$ cat config.mk
export PLATFORM = asap7
export DESIGN_NAME = ready_pipe_flat
export DESIGN_NICKNAME = d
export VERILOG_FILES = /design/src/rtl/ready_pipe_if.sv /design/src/rtl/ready_pipe.sv /design/src/flat_wrapper.sv
export SDC_FILE = /design/constraint.sdc
export NUM_CORES = 1
export LEC_CHECK = 0
export ABC_AREA = 1
export BUFFER_PORTS_ARGS = -buffer_cell BUFx2_ASAP7_75t_R
export CAP_MARGIN = 40
export CORE_UTILIZATION = 40
export CORNER = BC
export CTS_CLUSTER_SIZE = 30
export DETAILED_ROUTE_END_ITERATION = 8
export PLACE_DENSITY = 0.73
export SLEW_MARGIN = 20
export SYNTH_ARGS = -nofsm -noshare
export SYNTH_HDL_FRONTEND = slang
export SYNTH_SLANG_ARGS = --single-unit
$ cat constraint.sdc
# times in ps, capacitances in fF
create_clock -name clk -period 200 [get_ports clk]
set_input_delay 20 -clock clk [delete_from_list [all_inputs] [get_ports clk]]
set_output_delay 20 -clock clk [all_outputs]
set_load 0.5 [all_outputs]
$ cat src/rtl/ready_pipe_if.sv
// dti link: data/valid flow producer -> consumer, ready flows back.
// A transfer happens on a rising edge where valid & ready are both high.
//   data  : W-bit payload, driven by the producer
//   valid : payload present, driven by the producer
//   ready : consumer can take the payload, driven by the consumer
// The master/producer and slave/consumer modports describe the same two views.
interface dti #(
    parameter int unsigned W = 16
) ();
    logic [W-1:0] data;
    logic         valid;
    logic         ready;

    modport producer (output data, output valid, input ready);
    modport consumer (input data, input valid, output ready);
    modport master   (output data, output valid, input ready);
    modport slave    (input data, input valid, output ready);
endinterface

$ cat src/rtl/ready_pipe.sv
// ready_pipe: LENGTH chained skid stages that register the backpressure path.
// Each stage's upstream ready comes only from its own skid flag, so din.ready
// never depends combinationally on dout.ready. Data and valid flow through a
// stage combinationally while its skid is empty, so forward latency is zero
// when nothing is stalled. LENGTH = 0 degenerates to plain wires.
// Ports:
//   clk  : rising-edge clock
//   rst  : asynchronous active-high reset, clears every skid
//   din  : upstream dti link (this block is the consumer)
//   dout : downstream dti link (this block is the producer)
module ready_pipe #(
    parameter int unsigned LENGTH = 2,
    parameter int unsigned DIN    = 16
) (
    input  logic clk,
    input  logic rst,
    dti.consumer din,
    dti.producer dout
);

    generate
        if (LENGTH == 0) begin : g_wire
            assign dout.data  = din.data;
            assign dout.valid = din.valid;
            assign din.ready  = dout.ready;
        end else begin : g_chain
            for (genvar i = 0; i < int'(LENGTH); i++) begin : g_stage
                logic [DIN-1:0] in_data;
                logic           in_valid;
                logic           in_ready;
                logic [DIN-1:0] out_data;
                logic           out_valid;
                logic           out_ready;
                logic           skid_valid;
                logic [DIN-1:0] skid_data;

                // Stage 0 faces din; every other stage faces the one before it.
                if (i == 0) begin : g_head
                    assign in_data  = din.data;
                    assign in_valid = din.valid;
                end else begin : g_link_in
                    assign in_data  = g_stage[i-1].out_data;
                    assign in_valid = g_stage[i-1].out_valid;
                end

                // The last stage faces dout; others see the next stage's registered ready.
                if (i == int'(LENGTH) - 1) begin : g_tail
                    assign out_ready = dout.ready;
                end else begin : g_link_out
                    assign out_ready = g_stage[i+1].in_ready;
                end

                // Skid: catch the item that was in flight when downstream stalled,
                // release it on the first ready edge. A full skid cannot refill on
                // the edge it drains because in_ready is low that cycle.
                always_ff @(posedge clk or posedge rst) begin
                    if (rst) begin
                        skid_valid <= 1'b0;
                        skid_data  <= '0;
                    end else if (!skid_valid && in_valid && !out_ready) begin
                        skid_valid <= 1'b1;
                        skid_data  <= in_data;
                    end else if (skid_valid && out_ready) begin
                        skid_valid <= 1'b0;
                    end
                end

                assign in_ready  = !skid_valid;
                assign out_valid = skid_valid | in_valid;
                assign out_data  = skid_valid ? skid_data : in_data;
            end

            assign din.ready  = g_stage[0].in_ready;
            assign dout.valid = g_stage[LENGTH-1].out_valid;
            assign dout.data  = g_stage[LENGTH-1].out_data;
        end
    endgenerate

endmodule

$ cat src/flat_wrapper.sv
// flat-port wrapper written by rule: the top's interface ports become plain ports
module ready_pipe_flat 
#(
    parameter int unsigned LENGTH = 2,
    parameter int unsigned DIN    = 16
)
  (clk, rst, din_data, din_valid, din_ready, dout_data, dout_valid, dout_ready);
  dti #(.W((16))) din_i ();
  dti #(.W((16))) dout_i ();
  input  logic clk;
  input  logic rst;
  input wire logic [$bits(din_i.data)-1:0] din_data;
  input wire logic [$bits(din_i.valid)-1:0] din_valid;
  output wire logic [$bits(din_i.ready)-1:0] din_ready;
  output wire logic [$bits(dout_i.data)-1:0] dout_data;
  output wire logic [$bits(dout_i.valid)-1:0] dout_valid;
  input wire logic [$bits(dout_i.ready)-1:0] dout_ready;
  assign din_i.data = din_data;
  assign din_i.valid = din_valid;
  assign din_ready = din_i.ready;
  assign dout_data = dout_i.data;
  assign dout_valid = dout_i.valid;
  assign dout_i.ready = dout_ready;
  ready_pipe #(.LENGTH(LENGTH), .DIN(DIN)) u_core (.clk(clk), .rst(rst), .din(din_i), .dout(dout_i));
endmodule
Yosys cells after proc, flatten, opt, wreduce, memory -nomap -nowiden
Index checks and enable logic that the tools add are counted.

Muxes and demuxes: 6. Bitwise operators: 2. Reduce and logical (&&, ||, !) cells: 11.

Operator list (count): 16-bit 2-to-1 mux (2); 1-bit logical AND (6); 1-bit 2-to-1 mux (4); 2-bit nonzero test (2); 1-bit logical NOT (3); 1-bit OR (2).

Register bits after elaboration: 34. Word-level logic and storage cells: 23. Input bits: 20. Output and inout port bits: 18.

Depth between registers and ports, before layout
Gate-level depths: netlist of the first run.

Word-level depth: 4. Depth in mapped cells: 6. Mapped depth without buffers: 4.

Worst setup path before layout of the first run
No wires, ideal clock.

Path type: reg2reg. From: register u_core.g_chain.g_stage[0].skid_valid. To: register u_core.g_chain.g_stage[0].skid_data[0]. Buffers on the path: 3. Required time: 185.0 ps. Arrival: 132.6 ps. Cell stages (with the launch flop): 7. Library setup time: 15.0 ps. Path slack: 52.4 ps. Clock period less this slack: 147.6 ps. Path through: DFFASRHQNx1 BUFx6f NAND2x2 OR2x2 BUFx6f BUFx12f OAI21x1.

Longest elaborated chain between the ends: 3.

RTL lines: start: declaration (line ready_pipe.sv:34) `logic skid_valid;`; start signal: assignment (line ready_pipe.sv:58) `skid_valid <= 1'b0;`; start signal: assignment (line ready_pipe.sv:61) `skid_valid <= 1'b1;`; start signal: assignment (line ready_pipe.sv:64) `skid_valid <= 1'b0;`; 1-bit logical NOT (line ready_pipe.sv:60) `end else if (!skid_valid && in_valid && !out_ready) begin`; 1-bit logical AND (2 in series) (line ready_pipe.sv:60); end signal: assignment (line ready_pipe.sv:62) `skid_data <= in_data;`; end: declaration (line ready_pipe.sv:35) `logic [DIN-1:0] skid_data;`.

Every way passes these cells. A chain may end at the register's enable or synchronous reset.

Final worst setup path of the first run
From: register u_core.g_chain.g_stage[0].skid_valid. To: output port dout_data[15].

Longest elaborated chain between the ends: 2.

RTL lines: 16-bit 2-to-1 mux (2 in series) (line ready_pipe.sv:70) `assign out_data = skid_valid ? skid_data : in_data;`; end: declaration (line flat_wrapper.sv:15) `output wire logic [$bits(dout_i.data)-1:0] dout_data;`.

Every way passes these cells.

==> results of run 1 <==
[timing repair]
action | 4_1_cts | 5_1_grt
hold buffers | 16 | 0
endpoints found under the hold margin | 24 | 0
endpoints found under the setup margin | 7 | 16
pin swaps | 0 | 0
gates resized for setup | 1 | 6
setup buffers | 1 | 6
[power by group through the flow]
stage / Clock, mW / Sequential (mW) / Combinational (mW)
after global placement: 0 / 0.314 / 0.298
after CTS: 0.190 / 0.307 / 0.310
after floorplan: 0 / 0.311 / 0.250
after global routing: 0.195 / 0.310 / 0.337
final: 0.186 / 0.307 / 0.316
after detailed placement: 0 / 0.314 / 0.301
[cell families after synthesis]
family / after synthesis / share of synthesized area [%]
AO/OA/AOI/OAI: 96 / 34.9
other: 1 / 0.136
buffers and inverters: 69 / 12.6
flip-flops: 34 / 40.2
AND/OR/NAND/NOR: 42 / 12.2
[per-layer routing]
layer  routed length (um)  vias up
M1                      -      901
M2                    228     1173
M3                    259       74
M4                     28       29
M5                     29        0
M6                      0        0
M7                      0        -
[worst max-delay path by stage]
stage / end / from / slack [ps] / cells after the start
CTS: dout_data[11] / u_core.g_chain.g_stage[0].skid_valid / 1 / 5
detailed placement: dout_data[7] / u_core.g_chain.g_stage[0].skid_valid / 39 / 5
finish: dout_data[15] / u_core.g_chain.g_stage[0].skid_valid / 6 / 5
floorplan: u_core.g_chain.g_stage[0].skid_data[0] / u_core.g_chain.g_stage[0].skid_valid / 52 / 6
global placement: u_core.g_chain.g_stage[0].skid_data[4] / u_core.g_chain.g_stage[0].skid_valid / 40 / 5
global route: dout_data[7] / u_core.g_chain.g_stage[0].skid_valid / -2 / 5
[registers in the layout (all words and copies together) (netlist names)]
name and flops:
u_core.g_chain.g_stage.skid_valid 2, u_core.g_chain.g_stage.skid_data 32
[area by class of cell]
class / count / area [um^2]
Fill cell: 415 / 36.6
Sequential cell: 34 / 12.9
Multi-Input combinational cell: 138 / 15.1
Inverter: 53 / 2.32
Tap cell: 64 / 1.87
Tie cell: 34 / 1.49
Clock buffer: 8 / 0.889
Timing Repair Buffer: 68 / 5.79
[cells in the final DEF, fill, tap and decap left out, types with 3 or more instances in the layout]
cell type,n
AOI21x1,32
DFFASRHQNx1,34
INVx1,53
BUFx8,3
OAI21x1,64
TIEHIx1,34
BUFx3,9
NAND2x2,3
BUFx2,58
NOR2x1,34
[critical path, cell delays in order, from the launching register on]
cell and delay, ps:
DFFASRHQNx1 51, BUFx5 29, NOR2x1 15, AOI21x1 16, AOI21x1 8, BUFx2 14
[metrics by stage]
step                setup TNS [ps]  worst slack, ps  total power, mW  hold WS, ps
finish                           0             6.06            0.809         2.33
global placement                 0             40.4            0.612         35.7
detailed placement               0             39.3            0.615         36.0
global route                 -2.54            -1.66            0.842         1.10
CTS                              0             1.34            0.807         1.16
floorplan                        0             52.4            0.562         20.6
==> flow_summary.toml, run 1 <==
[detailed_routing]
ant_nets = 0
drtPass1Iterations = 3
via_per_inst = 5.46
drt_iter0_markers = 30
via_count = 2177
drc = 0
post_drt_wl_per_cell_um = 1.37
wirelength_um = 545

[min_path]
hold_depth = 3
hold_start = "dout_ready"
hold_end = "u_core.g_chain.g_stage[1].skid_valid"
hold_path_class = "in -> reg"

[critical_path]
r2r-end = "u_core.g_chain.g_stage[1].skid_data[1]"
cp-start-kind = "register"
worst-setup-path-type = "reg -> out"
r2r_setup_slack_ps = 30
cp.required_ps = 180
critPathMaxFanout = 15
r2r_cells = 6
r2r_start = "u_core.g_chain.g_stage[1].skid_valid"
arrival_ps = 174
endpoint_kind = "output port"

[die]
initial_core_util_pct = 41.6
fp.dieH_um = 11.0
core_area_um2 = 77.0
pin_count = 38
rows = 32
die_area_um2 = 120
dieWidth_um = 11.0

[global_routing]
gr-usage-m3_pct = 11.5
grt-ovfl-total = 0
grt_pass1_wl_um = 964
grt_use_m2_pct = 14.2
top_usage_layer = "M2"
grt_pass1_vias = 2152
use_m4_pct = 1.46
grt_usage_pct = 6.06
grt_max_degree = 35

[power]
pwr-share-seq_pct = 38.0
power_density_nw_per_um2 = 20000
clkPwrFrac_pct = 23.0
p_comb_share_pct = 39.1
leakage_nw = 16.8
p_int_mw = 0.501
vdd_drop_max_uv = 4380
swShare_pct = 38.0
netSwitchingPower_mw = 0.308

[synth]
synthFlopType = "DFFASRHQNx1"
synth_common_cells = "OAI21x1, INVx1, DFFASRHQNx1, NOR2x1, AOI21x1"
synth_area_um2 = 32.1
ys_ff_latch = 34
synthTopCellsByArea = "DFFASRHQNx1, OAI21x1, AOI21x1"
synth_top_area_share_pct = 40.2
yosys.cell_count.top_type = "OAI21x1"
avgSynthCellArea_um2 = 0.132
synthCells = 242
yosys_warnings = 1
synth_top_area_cell = "DFFASRHQNx1"
synth_seq_area_share_pct = 40.2
async_flop_share_pct = 100
netlist-cell-type-count = 17

[cells_and_area]
final_nets = 354
fin_area_um2 = 40.3
area_growth_pct = 25.8
drive_above_1_share_pct = 24.5
utilization_pct = 52.4
antennaDiodeCount = 0
stdcell_count = 399

[placed_design]
io_buffers = 37
dpl.cell_count = 368
dpl.hpwl_um = 412
dpl_cell_area_um2 = 37.4
gp_congestion = 0.517

[timing]
finalCriticalPeriod_ps = 194
worst_pin_slew_ps = 79.4
slew_headroom_pct = 75.2
max_freq_mhz = 5160
setup_viol = 0
skew_ps = 3.66
grt_setup_unrepaired = "true"
hold_viol_final = 0
drv_slew = 0
fin_crit_sh_pct = 97.0

[clock_network]
cts_root_buf = "BUFx2"
tritoncts = "built"
cts_buffers = 5
clock_latency_ps = 37
clock-sinks = 34
cts_buffer_depth = 2
h-tree-depth = 2
clkTransAtPathRegs_ps = 24

[flow_run]
maxCapViolations = 0

[outcome]
status = "finished, final reports clean"
No activity file was read; power rests on OpenSTA's default activity.
==> run 2: changes to the inputs <==
--- a/config.mk
+++ b/config.mk
@@ -5,14 +5,14 @@
 export SDC_FILE = /design/constraint.sdc
 export NUM_CORES = 1
 export LEC_CHECK = 0
-export ABC_AREA = 1
+export ABC_AREA = 0
 export BUFFER_PORTS_ARGS = -buffer_cell BUFx2_ASAP7_75t_R
 export CAP_MARGIN = 40
 export CORE_UTILIZATION = 40
 export CORNER = BC
 export CTS_CLUSTER_SIZE = 30
 export DETAILED_ROUTE_END_ITERATION = 8
-export PLACE_DENSITY = 0.73
+export PLACE_DENSITY = 0.74
 export SLEW_MARGIN = 20
 export SYNTH_ARGS = -nofsm -noshare
 export SYNTH_HDL_FRONTEND = slang
==> flow_summary.toml, run 2 <==
[global_routing]
grt_max_degree = 35
grt-ovfl-total = 0
grt_usage_pct = 6.05
grt_pass1_wl_um = 831
grt_pass1_vias = 1825

[power]
p_int_mw = 0.553
p_comb_share_pct = 32.5
netSwitchingPower_mw = 0.242
leakage_nw = 17.1
vdd_drop_max_uv = 4450
clkPwrFrac_pct = 23.5
power_density_nw_per_um2 = 22600
pwr-share-seq_pct = 44.0
finalPower_mw = 0.794
swShare_pct = 30.4

[critical_path]
r2r_setup_slack_ps = 16
arrival_ps = 180
worst-setup-path-type = "reg -> out"
endpoint_kind = "output port"
cp-start-kind = "register"
cp.required_ps = 180
critPathMaxFanout = 6

[synth]
netlist-cell-type-count = 17
ys_ff_latch = 34
synthCells = 187
synth_area_um2 = 27.3
async_flop_share_pct = 100
synth_fa_ha_area_share_pct = 0
synth_seq_area_share_pct = 47.2
yosys_warnings = 1
synth_compound_area_share_pct = 23.4
synth_common_cells = "DFFASRHQNx1, NAND2x1, NOR2x1"
synthFlopType = "DFFASRHQNx1"
synth_top_area_cell = "DFFASRHQNx1"
synth-simple-area-share_pct = 22.2
avgSynthCellArea_um2 = 0.146
synth_comb_area_leader = "compound AO/OA/AOI/OAI gates"
synthTopCellsByArea = "DFFASRHQNx1, OA21x2, NAND2x1"
yosys.cell_count.top_type = "DFFASRHQNx1"
synth-xor-area-share_pct = 0
synth_top_area_share_pct = 47.2

[timing]
finalCriticalPeriod_ps = 200
setup_viol = 4
skew_ps = 2.54
hold_viol_final = 0
setup_ws_ps = -0.196
drv_slew = 0
worst_pin_slew_ps = 80.3
slew_headroom_pct = 74.9
grt_setup_unrepaired = "true"
max_freq_mhz = 5000
fin_crit_sh_pct = 100

[clock_network]
clkTransAtPathRegs_ps = 23
cts_root_buf = "BUFx2"
clock-sinks = 34
tritoncts = "built"
cts_buffer_depth = 2
h-tree-depth = 2
clock_latency_ps = 37
cts_buffers = 5

[die]
die_area_um2 = 105
fp.dieH_um = 10.3
initial_core_util_pct = 41.1
dieWidth_um = 10.3
pin_count = 38
rows = 30
core_area_um2 = 66.5

[detailed_routing]
wl_m2_um = 205
wirelength_um = 501
wl_m4_um = 43
drc = 0
ant_nets = 0
via_count = 1952
via_per_inst = 5.76
drtPass1Iterations = 3
drt_iter0_markers = 15
routed-wl-m3_um = 232
post_drt_wl_per_cell_um = 1.48

[cells_and_area]
final_common_cell = "BUFx2"
largestRegisters = "u_core.g_chain.g_stage.skid_data x32, u_core.g_chain.g_stage.skid_valid x2"
final_nets = 298
area_growth_pct = 28.9
multi_input_area_um2 = 12.6
utilization_pct = 52.9
top_register = "u_core.g_chain.g_stage.skid_data"
ff_latch_area_um2 = 12.9
largest_reg_flops = 32
drive_above_1_share_pct = 45.2
final_cell_mix = "BUFx2, DFFASRHQNx1, TIEHIx1, NOR2x1, OA21x2"
fill_cells = 390
antennaDiodeCount = 0

[placed_design]
pre_cts_slack_ps = 29.6
dpl.hpwl_um = 344
io_buffers = 37
gp_congestion = 0.522

[outcome]
violations = "setup timing"
status = "finished, violations left"

[min_path]
hold_path_class = "in -> async"

[flow_run]
maxCapViolations = 0
run 2: cell count changes after synthesis, sizes merged, moves of 2 or more:
| cell | before | now |
|---|---|---|
| OAI21 | 64 | 0 |
| AO21 | 0 | 32 |
| NOR2 | 35 | 33 |
| BUF | 16 | 14 |
| NAND2 | 5 | 33 |
| AOI21 | 32 | 0 |
| OA21 | 0 | 32 |
| INV | 53 | 4 |
run 2: per-layer routing:
metal	share of wire, %	track usage, %
M6	0	0
M2	41	13.9
M3	46	11.2
M7	0	0
M4	8.6	2.47
M5	4.0	2.30
run 2: cell families (layout without fill, tap and decap cells):
| group | after synthesis | after routing |
|---|---|---|
| other | 1 | 34 |
| DFF | 34 | 34 |
| buffers and inverters | 18 | 77 |
| AOI/OAI and AO/OA | 65 | 65 |
| and+or+nand+nor | 69 | 69 |
run 2: worst paths after layout:
kind                                                         from  depth (start not counted)                                 endpoint
setup / recovery             u_core.g_chain.g_stage[0].skid_valid                          6                             dout_data[2]
min in group clk                                     din_data[14]                          3  u_core.g_chain.g_stage[0].skid_data[14]
hold reg to reg            u_core.g_chain.g_stage[0].skid_data[5]                          2   u_core.g_chain.g_stage[0].skid_data[5]
hold / removal                                                rst                          3   u_core.g_chain.g_stage[1].skid_data[5]
max in group asynchronous                                     rst                          3   u_core.g_chain.g_stage[1].skid_data[9]
setup reg to reg             u_core.g_chain.g_stage[0].skid_valid                          5  u_core.g_chain.g_stage[0].skid_data[11]
run 2: worst max-delay path, cell delays in order (launching register included):
cell         delay [ps]
DFFASRHQNx1          52
INVx3                16
BUFx6f               20
NAND2x1              10
OA21x2               18
AO21x1               13
BUFx2                13
run 2: power groups by stage:
stage / sequential [mW] / clock [mW] / combinational, mW
global placement: 0.354 / 0 / 0.239
finish: 0.350 / 0.187 / 0.258
detailed placement: 0.355 / 0 / 0.240
CTS: 0.349 / 0.190 / 0.254
floorplan: 0.351 / 0 / 0.201
global route: 0.353 / 0.197 / 0.272
run 2: through the flow:
| step | TNS [ps] | area (um^2) | std cells | hold WS, ps |
|---|---|---|---|---|
| 2_1_floorplan | 0 | 28.8 | 220 | 24.9 |
| 3_3_place_gp | 0 | 32.3 | 311 | 37.4 |
| 3_5_place_dp | 0 | 32.3 | 311 | 37.5 |
| 4_1_cts | -4.00 | 34.8 | 337 | 5.12 |
| 5_1_grt | -111 | 35.2 | 339 | 3.12 |
| 6_report | -0.373 | 35.2 | 339 | 2.91 |
run 2: cell type report:
cell class | count | area share [%]
Tap cell | 60 | 4.97
Clock buffer | 8 | 2.53
Tie cell | 34 | 4.23
Inverter | 4 | 0.580
Sequential cell | 34 | 36.6
Timing Repair Buffer | 65 | 15.4
Multi-Input combinational cell | 134 | 35.7
run 2: what timing repair did:
action | CTS | global route
hold buffers | 17 | 0
endpoints found under the hold margin | 17 | 0
gates resized for setup | 7 | 8
setup buffers | 0 | 1
endpoints found under the setup margin | 12 | 16
gates cloned | 1 | 1
pin swaps | 0 | 2
==> run 3: changes to the inputs <==
--- a/config.mk
+++ b/config.mk
@@ -12,7 +12,7 @@
 export CORNER = BC
 export CTS_CLUSTER_SIZE = 30
 export DETAILED_ROUTE_END_ITERATION = 8
-export PLACE_DENSITY = 0.74
+export PLACE_DENSITY_LB_ADDON = 0.05
 export SLEW_MARGIN = 20
 export SYNTH_ARGS = -nofsm -noshare
 export SYNTH_HDL_FRONTEND = slang
==> flow_summary.toml, run 3 (synthesis results as in run 2) <==
[clock_network]
tritoncts = "built"
cts_buffers = 5
clkTransAtPathRegs_ps = 24
h-tree-depth = 2
cts_buffer_depth = 2
cts_root_buf = "BUFx2"
clock_latency_ps = 38
clock-sinks = 34

[power]
clkPwrFrac_pct = 23.4
vdd_drop_max_uv = 4630
power_density_nw_per_um2 = 22600
swShare_pct = 30.5
p_comb_share_pct = 31.9
leakage_nw = 16.2
pwr-share-seq_pct = 44.7
netSwitchingPower_mw = 0.237
p_int_mw = 0.541

[placed_design]
io_buffers = 37
dpl.hpwl_um = 324
pre_cts_slack_ps = 32.1
gp_congestion = 0.497

[die]
dieWidth_um = 10.3
die_area_um2 = 105
pin_count = 38
fp.dieH_um = 10.3
initial_core_util_pct = 41.1
core_area_um2 = 66.5
rows = 30

[detailed_routing]
ant_nets = 0
wirelength_um = 483
via_per_inst = 5.68
via_count = 1909
post_drt_wl_per_cell_um = 1.44
drc = 0
drtPass1Iterations = 2
drt_iter0_markers = 33

[timing]
finalCriticalPeriod_ps = 203
tns_ps = -13.5
slew_headroom_pct = 73.8
hold_viol_final = 0
setup_ws_ps = -2.63
worst_pin_slew_ps = 83.8
fin_crit_sh_pct = 101
drv_slew = 0
grt_setup_unrepaired = "true"
skew_ps = 3.83
max_freq_mhz = 4940
setup_viol = 13

[cells_and_area]
final_nets = 295
largest_reg_flops = 32
final_cell_mix = "BUFx2, DFFASRHQNx1, TIEHIx1, NOR2x1, NAND2x1"
drive_above_1_share_pct = 43.8
area_growth_pct = 26.1
multi_input_area_um2 = 12.4
final_common_cell = "BUFx2"
antennaDiodeCount = 0
utilization_pct = 51.8
largestRegisters = "u_core.g_chain.g_stage.skid_data x32, u_core.g_chain.g_stage.skid_valid x2"
fill_cells = 394
ff_latch_area_um2 = 12.9
top_register = "u_core.g_chain.g_stage.skid_data"

[global_routing]
gr-usage-m3_pct = 11.7
top_usage_layer = "M2"
grt-ovfl-total = 0
grt_max_degree = 35
use_m4_pct = 2.28
grt_usage_pct = 5.86
grt_use_m2_pct = 12.2
grt_pass1_wl_um = 816
grt_pass1_vias = 1794

[critical_path]
cpPeakStageDelay_ps = 50
cp-start-kind = "register"
cp.required_ps = 180
cp_cell_sequence = "INVx2 > BUFx6f > NAND2x1 > OA21x2 > AO21x1 > BUFx2"
endpoint_kind = "output port"
critPathMaxFanout = 10
arrival_ps = 183
worst-setup-path-type = "reg -> out"
cpMaxStageDelayCell = "DFFASRHQNx1"

[outcome]
violations = "setup timing"
status = "finished, violations left"

[flow_run]
maxCapViolations = 0

[min_path]
hold_path_class = "in -> async"
==> run 3: area by class of cell <==
type                    instances  share of cell area, %
clock buffers                   8                   2.46
inverters                       4                  0.550
multi-input cells             134                   36.1
flip-flops and latches         34                   37.4
well taps                      60                   5.08
tie cells                      34                   4.32
repair buffers                 62                   14.1
==> run 3: path summary, 6_finish.rpt <==
path                       cells after the start                                   start  slack [ps]                                      end
setup / recovery                               6    u_core.g_chain.g_stage[0].skid_valid          -3                            dout_data[12]
hold / removal                                 3                                     rst           2   u_core.g_chain.g_stage[0].skid_data[4]
setup reg to reg                               5    u_core.g_chain.g_stage[0].skid_valid          33   u_core.g_chain.g_stage[0].skid_data[8]
hold reg to reg                                2  u_core.g_chain.g_stage[0].skid_data[6]          49   u_core.g_chain.g_stage[0].skid_data[6]
max in group asynchronous                      3                                     rst         171   u_core.g_chain.g_stage[1].skid_data[6]
min in group clk                               3                            din_data[15]           6  u_core.g_chain.g_stage[0].skid_data[15]
==> run 3: what timing repair did <==
item,in CTS,in global routing
cloned,1,0
setup endpoints to repair,16,16
hold buffers,17,0
gates resized for setup,6,1
pin swaps,0,0
endpoints found under the hold margin,17,0
setup buffers,0,0
==> run 3: stage by stage <==
step	cell area, um^2	power (mW)	instances	hold slack (ps)
2_1_floorplan	28.8	0.552	220	24.9
3_3_place_gp	32.1	0.593	310	37.6
3_5_place_dp	32.1	0.593	310	37.6
4_1_cts	34.4	0.781	336	5.25
5_1_grt	34.4	0.805	336	3.22
6_report	34.4	0.778	336	2.35
==> run 3: worst max-delay path, delay by kind of cell (launching register included) <==
family	cells	cell delay, ps
buffers and inverters	3	47
AO/OA/AOI/OAI	2	31
AND/OR/NAND/NOR	1	12
flip-flops	1	50
==> run 3: power groups by stage <==
stage / sequential, mW / clock (mW) / combinational [mW]
6_report: 0.348 / 0.182 / 0.249
5_1_grt: 0.351 / 0.193 / 0.261
4_1_cts: 0.348 / 0.184 / 0.250
3_5_place_dp: 0.355 / 0 / 0.238
3_3_place_gp: 0.355 / 0 / 0.238
2_1_floorplan: 0.351 / 0 / 0.201
==> run 3: metal layers <==
metal,share of wire [%],vias to the layer above,wire length (um)
M5,4.1,0,20
M4,6.8,29,33
M3,48,69,232
M7,0,-,0
M6,0,0,0
M2,41,1061,197
M1,-,750,-
